`src/rtl/btc_dec_source_pkg.sv`:
```
// Shared types and helpers for the BTC decoder input stage.
// Address split matches the decoder controller: {row, col_word}.
package btc_dec_source_pkg;

    localparam int cPOS_W = 7;
    localparam int cCOL_W = 3;

    typedef enum logic [1:0] {
        cCODE_SPC  = 2'd0,
        cCODE_HAM  = 2'd1,
        cCODE_EHAM = 2'd2
    } btc_code_t;

    typedef struct packed {
        btc_code_t   code;
        logic [2:0]  log2n;
    } btc_code_mode_t;

    typedef struct packed {
        logic [cPOS_W-1:0] short_rows;
        logic [cPOS_W-1:0] short_cols;
    } btc_short_mode_t;

    typedef struct packed {
        logic [cPOS_W-1:0] nx;
        logic [cPOS_W-1:0] ny;
        logic [cPOS_W-1:0] srows;
        logic [cPOS_W-1:0] scols;
    } btc_geom_t;

    // Plain Hamming drops the parity bit of the extended code.
    function automatic logic [cPOS_W-1:0] get_code_bits(input btc_code_mode_t m);
        logic [2:0]        lg;
        logic [cPOS_W-1:0] n;
        lg = (m.log2n > 3'd6) ? 3'd6 : m.log2n;
        n  = cPOS_W'(1) << lg;
        return (m.code == cCODE_HAM) ? n - cPOS_W'(1) : n;
    endfunction

    function automatic int llr_max(input int w);
        return (1 << (w - 1)) - 1;
    endfunction

    function automatic logic [cPOS_W-1:0] col_word(
        input logic [cPOS_W-1:0] c,
        input int                lg
    );
        return c >> lg;
    endfunction

    function automatic logic [cPOS_W-1:0] col_bank(
        input logic [cPOS_W-1:0] c,
        input int                lg
    );
        return c & cPOS_W'((1 << lg) - 1);
    endfunction

endpackage

```
`src/rtl/btc_dec_source_cnt.sv`:
```
// Row/column scan position with wrap, shortened and last-position flags.
// Flags always describe the stored position under the latched geometry.
module btc_dec_source_cnt
    import btc_dec_source_pkg::*;
(
    input  logic              iclk,
    input  logic              ireset,
    input  logic              iclkena,
    input  logic              iload,
    input  logic              istep,
    input  btc_geom_t         icfg,
    input  logic [cPOS_W-1:0] inx,
    output logic [cPOS_W-1:0] ocol,
    output logic [cPOS_W-1:0] orow,
    output logic              oshort,
    output logic              olast
);

    logic [cPOS_W-1:0] c_q, c_d;
    logic [cPOS_W-1:0] r_q, r_d;
    logic [cPOS_W-1:0] base_c, base_r;

    // A load restarts at (0,0) and may step past it in the same cycle.
    always_comb begin
        base_c = iload ? '0 : c_q;
        base_r = iload ? '0 : r_q;
        c_d    = base_c;
        r_d    = base_r;
        if (istep) begin
            if (base_c == inx - cPOS_W'(1)) begin
                c_d = '0;
                r_d = base_r + cPOS_W'(1);
            end else begin
                c_d = base_c + cPOS_W'(1);
            end
        end
    end

    always_ff @(posedge iclk) begin
        if (ireset) begin
            c_q <= '0;
            r_q <= '0;
        end else if (iclkena) begin
            c_q <= c_d;
            r_q <= r_d;
        end
    end

    assign ocol   = c_q;
    assign orow   = r_q;
    assign oshort = (r_q < icfg.srows) || (c_q < icfg.scols);
    assign olast  = (c_q == icfg.nx - cPOS_W'(1)) &&
                    (r_q == icfg.ny - cPOS_W'(1));

endmodule

```
`src/rtl/btc_dec_source.sv`:
```
// BTC decoder input stage: fills a 2-page banked LLR buffer row-major,
// inserting strong zero LLRs at shortened positions.
module btc_dec_source
    import btc_dec_source_pkg::*;
#(
    parameter int pADDR_W  = 8,
    parameter int pDEC_NUM = 8,
    parameter int pLLR_W   = 5
) (
    input  logic                iclk,
    input  logic                ireset,
    input  logic                iclkena,
    input  btc_code_mode_t      ixmode,
    input  btc_code_mode_t      iymode,
    input  btc_short_mode_t     ismode,
    input  logic                ival,
    input  logic                isop,
    input  logic                ieop,
    input  logic [pLLR_W-1:0]   iLLR,
    output logic                oready,
    input  logic                irbuf_rempty,
    output logic                obuf_full,
    output logic                owrite,
    output logic [pDEC_NUM-1:0] owsel,
    output logic [pADDR_W:0]    owaddr,
    output logic [pLLR_W-1:0]   owLLR,
    output logic                oerr
);

    localparam int cSEL_LG = $clog2(pDEC_NUM);
    localparam int cROW_W  = pADDR_W - cCOL_W;
    localparam logic [pLLR_W-1:0] cLLR_ZERO = pLLR_W'(llr_max(pLLR_W));

    localparam logic [1:0] cIDLE = 2'd0;
    localparam logic [1:0] cFILL = 2'd1;
    localparam logic [1:0] cDONE = 2'd2;

    logic [1:0]          state_q, state_d;
    logic                page_q, page_d;
    logic [1:0]          used_q, used_d;
    logic                run_q;
    btc_geom_t           cfg_q, cfg_d, new_cfg;
    logic                held_vld_q, held_vld_d;
    logic [pLLR_W-1:0]   held_llr_q, held_llr_d;
    logic                held_eop_q, held_eop_d;
    logic                write_q, write_d;
    logic [pDEC_NUM-1:0] sel_q, sel_d;
    logic [pADDR_W:0]    addr_q, addr_d;
    logic [pLLR_W-1:0]   llr_q, llr_d;
    logic                err_q, err_d;

    logic [cPOS_W-1:0]   pos_c, pos_r, cnt_nx;
    logic                pos_short, pos_last;
    logic                acc, load, step, zero, take;
    logic                new_short0, new_last0, t_last, t_eop, do_wr;
    logic [pLLR_W-1:0]   t_llr;
    logic [cPOS_W-1:0]   wpos_c, wpos_r, wcw, wbank;

    assign new_cfg = '{
        nx:    get_code_bits(ixmode),
        ny:    get_code_bits(iymode),
        srows: ismode.short_rows,
        scols: ismode.short_cols
    };
    assign new_short0 = (ismode.short_rows != '0) ||
                        (ismode.short_cols != '0);
    assign new_last0  = (new_cfg.nx == cPOS_W'(1)) &&
                        (new_cfg.ny == cPOS_W'(1));

    assign oready = run_q && (
        (state_q == cIDLE && used_q != 2'd2) ||
        (state_q == cFILL && !pos_short && !held_vld_q));
    assign acc    = ival && oready;
    assign cnt_nx = load ? new_cfg.nx : cfg_q.nx;

    btc_dec_source_cnt u_cnt (
        .iclk    (iclk),
        .ireset  (ireset),
        .iclkena (iclkena),
        .iload   (load),
        .istep   (step),
        .icfg    (cfg_q),
        .inx     (cnt_nx),
        .ocol    (pos_c),
        .orow    (pos_r),
        .oshort  (pos_short),
        .olast   (pos_last)
    );

    always_comb begin
        state_d    = state_q;
        page_d     = page_q;
        cfg_d      = cfg_q;
        held_vld_d = held_vld_q;
        held_llr_d = held_llr_q;
        held_eop_d = held_eop_q;
        write_d    = 1'b0;
        sel_d      = sel_q;
        addr_d     = addr_q;
        llr_d      = llr_q;
        err_d      = 1'b0;
        load       = 1'b0;
        step       = 1'b0;
        zero       = 1'b0;
        take       = 1'b0;
        t_llr      = iLLR;
        t_eop      = ieop;
        unique case (state_q)
            cIDLE: load = acc && isop;
            cFILL: begin
                if (acc && isop) begin
                    load  = 1'b1;
                    err_d = 1'b1;
                end else if (pos_short) begin
                    zero = 1'b1;
                end else if (held_vld_q) begin
                    take       = 1'b1;
                    t_llr      = held_llr_q;
                    t_eop      = held_eop_q;
                    held_vld_d = 1'b0;
                end else begin
                    take = acc;
                end
            end
            cDONE: begin
                page_d  = ~page_q;
                state_d = cIDLE;
            end
            default: state_d = cIDLE;
        endcase
        // A shortened first position parks the sop word until its slot.
        if (load) begin
            cfg_d      = new_cfg;
            state_d    = cFILL;
            held_vld_d = new_short0;
            held_llr_d = iLLR;
            held_eop_d = ieop;
            take       = !new_short0;
        end
        t_last = load ? new_last0 : pos_last;
        wpos_c = load ? '0 : pos_c;
        wpos_r = load ? '0 : pos_r;
        wcw    = col_word(wpos_c, cSEL_LG);
        wbank  = col_bank(wpos_c, cSEL_LG);
        do_wr  = zero || (take && (t_last || !t_eop));
        if (do_wr) begin
            write_d = 1'b1;
            sel_d   = pDEC_NUM'(1) << wbank;
            addr_d  = {page_q, wpos_r[cROW_W-1:0], wcw[cCOL_W-1:0]};
            llr_d   = zero ? cLLR_ZERO : t_llr;
        end
        if (zero) begin
            if (pos_last) state_d = cDONE;
            else          step    = 1'b1;
        end
        if (take) begin
            if (t_last) begin
                state_d = cDONE;
                err_d   = err_d | !t_eop;
            end else if (t_eop) begin
                state_d = cIDLE;
                err_d   = 1'b1;
            end else begin
                step = 1'b1;
            end
        end
    end

    always_comb begin
        used_d = used_q;
        if (state_q == cDONE)
            used_d = used_d + 2'd1;
        if (irbuf_rempty && used_q != 2'd0)
            used_d = used_d - 2'd1;
    end

    always_ff @(posedge iclk) begin
        if (ireset) begin
            state_q    <= cIDLE;
            page_q     <= 1'b0;
            used_q     <= 2'd0;
            run_q      <= 1'b0;
            cfg_q      <= '0;
            held_vld_q <= 1'b0;
            held_llr_q <= '0;
            held_eop_q <= 1'b0;
            write_q    <= 1'b0;
            sel_q      <= '0;
            addr_q     <= '0;
            llr_q      <= '0;
            err_q      <= 1'b0;
        end else if (iclkena) begin
            state_q    <= state_d;
            page_q     <= page_d;
            used_q     <= used_d;
            run_q      <= 1'b1;
            cfg_q      <= cfg_d;
            held_vld_q <= held_vld_d;
            held_llr_q <= held_llr_d;
            held_eop_q <= held_eop_d;
            write_q    <= write_d;
            sel_q      <= sel_d;
            addr_q     <= addr_d;
            llr_q      <= llr_d;
            err_q      <= err_d;
        end
    end

    assign obuf_full = (used_q != 2'd0);
    assign owrite    = write_q;
    assign owsel     = sel_q;
    assign owaddr    = addr_q;
    assign owLLR     = llr_q;
    assign oerr      = err_q;

endmodule

```
`config.mk`:
```
export PLATFORM = asap7
export DESIGN_NAME = btc_dec_source
export DESIGN_NICKNAME = d
export VERILOG_FILES = /design/src/rtl/btc_dec_source_pkg.sv /design/src/rtl/btc_dec_source_cnt.sv /design/src/rtl/btc_dec_source.sv
export SDC_FILE = /design/constraint.sdc
export NUM_CORES = 1
export LEC_CHECK = 0
export ABC_AREA = 0
export BUFFER_PORTS_ARGS = -buffer_cell BUFx2_ASAP7_75t_R
export CELL_PAD_IN_SITES_DETAIL_PLACEMENT = 0
export CELL_PAD_IN_SITES_GLOBAL_PLACEMENT = 1
export CORE_MARGIN = 0.75
export CORE_UTILIZATION = 50
export CORNER = BC
export DETAILED_ROUTE_END_ITERATION = 16
export PLACE_DENSITY_LB_ADDON = 0.08
export RECOVER_POWER = 50
export REMOVE_ABC_BUFFERS = 1
export SLEW_MARGIN = 20
export SYNTH_ARGS = -nofsm -noshare
export SYNTH_HDL_FRONTEND = slang
export SYNTH_SLANG_ARGS = --single-unit
```
`constraint.sdc`:
```
# times in ps, capacitances in fF
create_clock -name iclk -period 720 [get_ports iclk]
set_clock_uncertainty 20 [all_clocks]
set_input_delay 216 -clock iclk [delete_from_list [all_inputs] [get_ports iclk]]
set_output_delay 216 -clock iclk [all_outputs]
set_load 2 [all_outputs]
```
==> results.cfg, run 1 <==
[outcome]
status = finished with violations
violations = capacitance limit

[floorplanning]
dieArea_um2 = 190
floorplan.initialDensity = 0.508
coreArea_um2 = 149
pin_count = 62
die_h_um = 13.8
rows = 45
fp.dieW_um = 13.8

[final_layout]
drive_gt1_frac = 0.376
syn_to_final_growth_pct = 7.40
fin_area_um2 = 81.3
fin_nets = 691
finish.utilization = 0.546
num_antenna_cells = 0

[flow_run]
cap_viol_max_count = 1

[worst_setup_path]
rrSetupSlack_ps = 256
crit_buf_inv = 2
required_ps = 746
end_kind = register
critPathMaxStageDelay_ps = 140
slowest_stage = OR3x1
path_max_fanout = 52
path_class = in -> reg
cp_top_family = simple AND/OR/NAND/NOR gates
cp-start-kind = input port
arrival_ps = 563
crit_chain = BUFx2 > INVx1 > OR3x1 > OA211x2 > OA21x2

[sta]
period_minus_slack_ps = 537
slew_headroom = 0.00954
period_share = 0.746
grt_setup_unrepaired = no
max_freq_mhz = 1860
worst_pin_slew_ps = 317
setup_violations = 0
worst_slack_ps = 183
setup-tns-final_ps = 0
hold_viol = 0
slew_viol_final = 0

[logic_synthesis]
synthCells = 627
syn_avg_cell_area_um2 = 0.121
ys_seq_elements = 79
ys_seq_area_frac = 0.304
syn_area_um2 = 75.7
yosysUniqueCellTypes = 39
synth_warnings = 1
synth_ff_type = DFFHQNx1
async_reset_ff_frac = 0

[detailed_routing]
routed_wl_um = 1540
first_pass_iters = 4
ant_nets = 0
vias = 5647
viasPerCell = 7.53
post_drt_wl_per_cell_um = 2.06
remaining_drc_errors = 0
drt_iter0_drc = 125

[global_route]
grt_pass1_wl_um = 2480
grt_start_max_net_pins = 59
grt_util_all_layers = 0.0998
first_global_vias = 5232
gr-total-overflow = 0

[hold_path]
hp-class = reg -> reg

[placement]
hpwl_um = 1080
dpl_worst_slack_ps = 176
place_congestion = 0.584
dpl_cell_area_um2 = 79.1
port_buffers = 61

[pwr]
powerDensity_nw_per_um2 = 4530
p_leak_nw = 54.3
ir_drop_v = 0.00130

[clock_tree]
cts_root_buf = BUFx4
cts_resized = 0
cts.path.max_buffers = 2
cts_setup_buffers = 0
ctsHoldBuffers = 0
cts_tree = built
cts.sink_count = 79
clk_latency_ps = 49
clk_pin_slew_ps = 19
cts_inserted_buffers = 9
cts.htree.levels = 3
[stage by stage]
step,cells,total power [W],hold slack [ps]
2_1_floorplan,582,0.000223,18.8
3_3_place_gp,734,0.000237,20.4
3_5_place_dp,734,0.000238,20.5
4_1_cts,750,0.000370,21.0
5_1_grt,750,0.000378,22.5
6_report,750,0.000368,20.5
[layout make-up]
type / count / area (um2)
inverters: 84 / 3.72
multi-input cells: 419 / 45.2
repair buffers: 62 / 4.52
fillers: 821 / 67.7
clock buffers: 14 / 2.01
clock inverters: 2 / 0.190
flip-flops and latches: 79 / 23.0
well taps: 90 / 2.62
[cell usage after synthesis (3+ instances only)]
cell,instances,area [um2]
OA211x2,56,6.53
XOR2x2,7,1.12
NOR2x1,33,2.89
OR2x2,12,1.05
DFFHQNx1,79,23.0
OR5x1,7,0.816
XNOR2x2,28,4.49
AND4x1,9,0.919
BUFx6f,5,0.729
BUFx3,6,0.525
OA21x2,31,3.16
OAI22x1,3,0.437
NAND2x1,46,4.02
OR3x2,4,0.408
AND5x1,6,0.700
OR3x1,34,2.97
BUFx2,34,2.48
AO221x1,5,0.729
OAI21x1,9,1.05
OR4x1,15,1.53
AOI21x1,6,0.700
AND2x2,18,1.57
AO22x1,5,0.656
AND3x1,25,2.19
AO32x1,3,0.350
AO21x2,4,0.408
AO21x1,31,2.71
INVx1,82,3.59
AOI211x1,9,1.57
[worst register-to-register path: stages (launching register included)]
cell      delay [ps]
DFFHQNx1          64
OA211x2           43
OAI22x1           12
AO211x2           25
AND4x2            33
AOI21x1           20
OR3x1            131
OA211x2           98
OA21x2            18
[final timing paths]
path | from | endpoint | depth (start not counted)
worst max-delay path | iclkena | u_cnt.orow[2]$_SDFFE_PP0P_ | 5
worst max register to register | u_cnt.orow[0]$_SDFFE_PP0P_ | u_cnt.orow[2]$_SDFFE_PP0P_ | 8
worst min register to register | owLLR[1]$_SDFFE_PP0P_ | owLLR[1]$_SDFFE_PP0P_ | 1
worst min-delay path | owLLR[1]$_SDFFE_PP0P_ | owLLR[1]$_SDFFE_PP0P_ | 1
[registers in the layout (all words and copies together), names as in the netlist]
name,count
owLLR,5
owrite,1
oerr,1
cfg_q,28
owsel,8
used_q,2
held_eop_q,1
u_cnt.ocol,7
held_llr_q,5
run_q,1
page_q,1
held_vld_q,1
state_q,2
u_cnt.orow,7
owaddr,9
[where the power goes]
part | internal [W] | total [W] | switching [W]
combinational | 0.0000296 | 0.0000596 | 0.0000300
clock | 0.0000740 | 0.000137 | 0.0000626
sequential | 0.000169 | 0.000172 | 0.00000330
total | 0.000273 | 0.000368 | 0.0000959
[layout by cell type (no fill, tap or decap), types with 3 or more instances in the layout]
cell	count
OA211x2	56
AO22x1	5
OR3x1	35
XNOR2x2	28
OR4x1	15
AO221x1	5
OR2x2	12
XOR2x2	7
BUFx2	63
OR3x2	3
AO32x1	3
INVx1	82
AND3x1	25
OR5x1	7
BUFx4	9
DFFHQNx1	79
OAI21x1	9
AND4x1	9
AOI211x1	9
NOR2x1	33
AO21x2	4
OAI22x1	3
AO21x1	31
AND2x2	18
NAND2x1	46
AOI21x1	6
OA21x2	31
AND5x1	6
[logic make-up (layout without fill, tap and decap cells)]
group / count (synthesis) / count (layout) / synth area share
and+or+nand+nor: 215 / 215 / 0.263
AOI/OAI and AO/OA: 166 / 166 / 0.254
buffers and inverters: 129 / 162 / 0.0985
DFF: 79 / 79 / 0.304
xor gates and xnor gates: 36 / 36 / 0.0765
adders and majority gates: 2 / 2 / 0.00347
[layer usage]
layer | wire, um | global-route usage
M2 | 649 | 0.236
M3 | 762 | 0.202
M4 | 97 | 0.0193
M5 | 34 | 0.0260
M6 | 0 | 0
M7 | 0 | 0
No activity file was read; power rests on OpenSTA's default activity.
==> run 2: changes to the inputs <==
- ABC_AREA: 0 -> 1
- CORE_UTILIZATION: 50 -> 47
- clock period: 720 -> 510 ps (I/O delays scaled with it)
==> run 2 against run 1 <==
Compared with the run above: the flow now finishes without violations; die area up 21%; flip-flop and latch count did not move; worst hold slack lost 4.7 ps; critical path type is now reg -> reg.
==> results.cfg, run 2 <==
[sta]
grt_setup_unrepaired = no
max_freq_mhz = 2080
timing.hold.ws_ps = 15.8
setup_violations = 0
hold_viol = 0
setup-tns-final_ps = 0
slew_headroom = 0.514
period_minus_slack_ps = 481
slew_viol_final = 0
period_share = 0.943
worst_pin_slew_ps = 156

[final_layout]
ff_latch_area_um2 = 23.0
multi_input_area_um2 = 56.1
drive_gt1_frac = 0.321
max_flop_register = cfg_q
num_antenna_cells = 0
final_cell_mix = INVx1, OA21x2, DFFHQNx1, NOR2x1, NAND2x1
syn_to_final_growth_pct = 8.92
largest_reg_flops = 28
fin_nets = 851
num-fill-cells = 1038
layout_commonest_cell = INVx1
fin_area_um2 = 95.6

[detailed_routing]
ant_nets = 0
viasPerCell = 6.88
route.top_layer_used = M5
drt_iter0_drc = 74
m3_length_um = 865
wl_m4_um = 98
first_pass_iters = 4
routed_wl_um = 1790
m2_length_um = 781
remaining_drc_errors = 0
vias = 6332
post_drt_wl_per_cell_um = 1.94

[clock_tree]
cts_inserted_buffers = 9
cts_root_buf = BUFx4
clk_pin_slew_ps = 20
cts.htree.levels = 3
cts.path.max_buffers = 2
cts_tree = built
cts_setup_buffers = 0
cts_resized = 0
ctsHoldBuffers = 0
clk_latency_ps = 48
cts.sink_count = 79

[worst_setup_path]
arrival_ps = 497
required_ps = 526
crit_cells = 19
r2r_end = u_cnt.ocol[6]$_SDFFE_PP0P_
path_max_fanout = 10
r2r-start = u_cnt.ocol[2]$_SDFFE_PP0P_
cp_top_family = simple AND/OR/NAND/NOR gates
cp-start-kind = register
endpoint = u_cnt.ocol[6]$_SDFFE_PP0P_
crit_path_start = u_cnt.ocol[2]$_SDFFE_PP0P_
path_class = reg -> reg
crit_buf_inv = 4
crit_chain = INVx2 > AOI22x1 > NAND2x1 > NAND2x1 > AOI21x1 > NAND3x1 > OAI21x1 > NAND3x2 > NOR2x1 > BUFx3 > NOR2x1 > INVx1 > OAI21x1 > NAND2x2 > NAND3x2 > OAI21x1 > INVx3 > OAI21x1 > AOI21x1
end_kind = register
path_common_cell = OAI21x1
slowest_stage = DFFHQNx1
critPathMaxStageDelay_ps = 66
reg2reg_depth = 19
rrSetupSlack_ps = 29

[floorplanning]
dieArea_um2 = 230
floorplan.initialDensity = 0.478
coreArea_um2 = 184
rows = 50
pin_count = 62
fp.dieW_um = 15.2
die_h_um = 15.2

[logic_synthesis]
ys_seq_area_frac = 0.263
synth_ff_type = DFFHQNx1
yosysTopAreaCell = DFFHQNx1
synth_area_leaders = DFFHQNx1, OA21x2, AOI21x1
yosysUniqueCellTypes = 37
yosysMostFrequentCell = INVx1
async_reset_ff_frac = 0
synthCells = 760
syn_area_um2 = 87.7
synth_top_area_share = 0.263
ys_seq_elements = 79
syn_avg_cell_area_um2 = 0.115
synth_warnings = 1
ys_top_cells_by_count = INVx1, OA21x2, DFFHQNx1, NOR2x1, NAND2x1

[global_route]
grt_util_all_layers = 0.0979
first_global_vias = 6005
grt_pass1_wl_um = 2880
grt_start_max_net_pins = 35
gr-total-overflow = 0

[placement]
place_congestion = 0.564
dpl_cell_area_um2 = 93.9
hpwl_um = 1410
port_buffers = 61

[pwr]
p_leak_nw = 63.0
powerDensity_nw_per_um2 = 5710
total_power_w = 0.000545
ir_drop_v = 0.00138

[hold_path]
hp-class = reg -> reg
min_path_cells = 1

[outcome]
status = completed

[flow_run]
cap_viol_max_count = 0
[run 2: changes by cell type after synthesis, moves of 16 or more]
cell	change
NOR2x1	+44
OA211x2	-38
NAND2x1	+29
OR3x1	-30
XNOR2x2	-25
AOI21x1	+56
OA21x2	+57
XOR2x2	+16
INVx1	+36
OAI21x1	+25
[run 2: worst reg2reg max path: cells and delay by family (launching register included)]
| kind | cells | stage delay [ps] |
|---|---|---|
| AND/OR/NAND/NOR | 8 | 176 |
| flip-flops | 1 | 66 |
| AO/OA/AOI/OAI | 7 | 98 |
| buffers and inverters | 4 | 109 |
[run 2: worst min-delay path by stage]
stage / start / endpoint / slack (ps)
2_1_floorplan: held_eop_q$_SDFFE_PP0P_ / held_eop_q$_SDFFE_PP0P_ / 15
3_3_place_gp: held_eop_q$_SDFFE_PP0P_ / held_eop_q$_SDFFE_PP0P_ / 16
3_5_place_dp: held_llr_q[0]$_SDFFE_PP0P_ / held_llr_q[0]$_SDFFE_PP0P_ / 16
4_1_cts: held_llr_q[0]$_SDFFE_PP0P_ / held_llr_q[0]$_SDFFE_PP0P_ / 16
5_1_grt: held_llr_q[0]$_SDFFE_PP0P_ / held_llr_q[0]$_SDFFE_PP0P_ / 17
6_report: held_llr_q[0]$_SDFFE_PP0P_ / held_llr_q[0]$_SDFFE_PP0P_ / 16
[run 2: area by class of cell]
type | instances | area share
clock buffers | 13 | 0.0182
clock inverters | 3 | 0.00259
inverters | 126 | 0.0589
multi-input cells | 521 | 0.587
flip-flops and latches | 79 | 0.241
well taps | 100 | 0.0305
repair buffers | 78 | 0.0615
[run 2: power breakdown]
group	internal (W)	switching [W]
Sequential	0.000239	0.00000507
Clock	0.0000900	0.0000880
Combinational	0.0000508	0.0000722
Total	0.000380	0.000165
[run 2: cell families after synthesis]
logic type | count (synthesis) | share of synthesized area
buffers and inverters | 160 | 0.0960
flip-flops | 79 | 0.263
AND/OR/NAND/NOR | 233 | 0.270
XOR/XNOR | 31 | 0.0575
AO/OA/AOI/OAI | 257 | 0.314
[run 2: metal layers]
| layer | GRT usage | up-vias |
|---|---|---|
| M1 | - | 2575 |
| M2 | 0.241 | 3494 |
| M3 | 0.193 | 218 |
| M4 | 0.0163 | 45 |
| M5 | 0.0255 | 0 |
| M6 | 0 | 0 |
| M7 | 0 | - |
[run 2: metrics by stage]
step	std cells	setup WS, ps	util
final	920	29.0	0.520
after global routing	920	11.4	0.520
after CTS	920	35.1	0.522
after detailed placement	904	7.07	0.511
after global placement	904	11.3	0.511
after floorplan	726	3.45	-
==> run 3: changes to the inputs <==
- ABC_AREA: 1 -> unset
==> run 3 against run 2 <==
Compared with the run above: critical path depth down 12; largest power group unchanged; critical path type is now reg -> out; sequential share of layout area up 3.9 points; global-route usage about the same.
==> results.cfg, run 3 (synthesis results as in run 1) <==
[sta]
setup-tns-final_ps = 0
slew_viol_final = 0
grt_setup_unrepaired = no
worst_pin_slew_ps = 232
worst_slack_ps = 59.9
period_minus_slack_ps = 450
setup_violations = 0
max_freq_mhz = 2220
period_share = 0.882
hold_viol = 0
slew_headroom = 0.274

[floorplanning]
rows = 46
fp.dieW_um = 14.2
dieArea_um2 = 201
die_h_um = 14.2
pin_count = 62
floorplan.initialDensity = 0.482
coreArea_um2 = 157

[detailed_routing]
remaining_drc_errors = 0
viasPerCell = 7.36
drt_iter0_drc = 180
first_pass_iters = 4
routed_wl_um = 1580
vias = 5602
m2_length_um = 642
m3_length_um = 783
wl_m4_um = 121
post_drt_wl_per_cell_um = 2.08
ant_nets = 0

[global_route]
grt_util_all_layers = 0.0979
grt_start_max_net_pins = 39
gr-total-overflow = 0
grt_pass1_wl_um = 2470
first_global_vias = 5107

[clock_tree]
cts_inserted_buffers = 9
cts.path.max_buffers = 2
clk_pin_slew_ps = 20
cts.htree.levels = 3
cts_tree = built
cts.sink_count = 79
clk_latency_ps = 49
cts_root_buf = BUFx4
cts_resized = 0
ctsHoldBuffers = 0
cts_setup_buffers = 0

[worst_setup_path]
slowest_stage = DFFHQNx1
required_ps = 337
cp_top_family = compound AO/OA/AOI/OAI gates
cp-start-kind = register
end_kind = output pin
path_common_cell = AO21x1
path_class = reg -> out
crit_buf_inv = 1
critPathMaxStageDelay_ps = 68
arrival_ps = 277
path_max_fanout = 12
crit_chain = OA211x2 > OAI22x1 > AO21x1 > AND5x1 > AO21x1 > AND2x2 > BUFx2

[pwr]
total_power_w = 0.000538
powerDensity_nw_per_um2 = 6540
swShare = 0.251
p_seq_frac = 0.452
p_leak_nw = 55.5
p_clk_frac = 0.391
ir_drop_v = 0.00247
p_sw_w = 0.000135
pwr-share-comb = 0.157
p_int_w = 0.000403

[final_layout]
final_cell_mix = INVx1, DFFHQNx1, BUFx2, OA211x2, NAND2x1
layout_commonest_cell = INVx1
fin_area_um2 = 82.3
max_flop_register = cfg_q
num-fill-cells = 878
fin_nets = 700
ff_latch_area_um2 = 23.0
largest_reg_flops = 28
num_antenna_cells = 0
multi_input_area_um2 = 45.1
drive_gt1_frac = 0.381
finish.utilization = 0.524
syn_to_final_growth_pct = 8.75

[flow_run]
cap_viol_max_count = 0

[placement]
port_buffers = 61
dpl_cell_area_um2 = 80.0
dpl_worst_slack_ps = 29.1
hpwl_um = 1140
place_congestion = 0.578

[outcome]
status = completed

[hold_path]
hp-class = reg -> reg
[run 3: final timing paths]
check	to	slack [ps]	depth (start not counted)	startpoint
worst max-delay path	oready	60	7	u_cnt.ocol[1]$_SDFFE_PP0P_
worst min-delay path	owLLR[1]$_SDFFE_PP0P_	21	1	owLLR[1]$_SDFFE_PP0P_
worst max register to register	u_cnt.orow[0]$_SDFFE_PP0P_	72	12	u_cnt.ocol[5]$_SDFFE_PP0P_
worst min register to register	owLLR[1]$_SDFFE_PP0P_	21	1	owLLR[1]$_SDFFE_PP0P_
[run 3: cell type report]
class / instances / share of cell area
Multi-Input combinational cell: 419 / 0.548
Sequential cell: 79 / 0.280
Timing Repair Buffer: 71 / 0.0642
Inverter: 84 / 0.0452
Tap cell: 92 / 0.0326
Clock buffer: 14 / 0.0278
Clock inverter: 2 / 0.00177
[run 3: worst reg2reg max path, stage delays in order, from the launching register on]
cell and delay (ps):
DFFHQNx1 63, INVx3 14, OA211x2 30, OR3x1 20, AO21x1 19, AND4x1 22, AO21x1 47, NAND2x1 63
AO31x2 42, AO31x2 20, OR3x1 31, OR3x1 21, AND3x2 20
[run 3: power by group through the flow]
stage | clock [W] | sequential (W) | combinational (W)
after CTS | 0.000212 | 0.000243 | 0.0000849
after floorplan | 0 | 0.000252 | 0.0000626
final | 0.000211 | 0.000243 | 0.0000845
after detailed placement | 0 | 0.000252 | 0.0000846
after global routing | 0.000219 | 0.000243 | 0.0000880
after global placement | 0 | 0.000252 | 0.0000842
[run 3: stage by stage]
step	hold WS [ps]	cells
finish	21.3	761
global route	23.4	761
CTS	21.3	761
detailed placement	20.8	745
global placement	20.2	745
floorplan	18.8	582
[run 3: metal layers]
| layer | up-vias | GRT usage | share of wire |
|---|---|---|---|
| M1 | 2245 | - | - |
| M2 | 3030 | 0.219 | 0.41 |
| M3 | 278 | 0.203 | 0.49 |
| M4 | 49 | 0.0312 | 0.076 |
| M5 | 0 | 0.0215 | 0.023 |
| M6 | 0 | 0 | 0 |
| M7 | - | 0 | 0 |
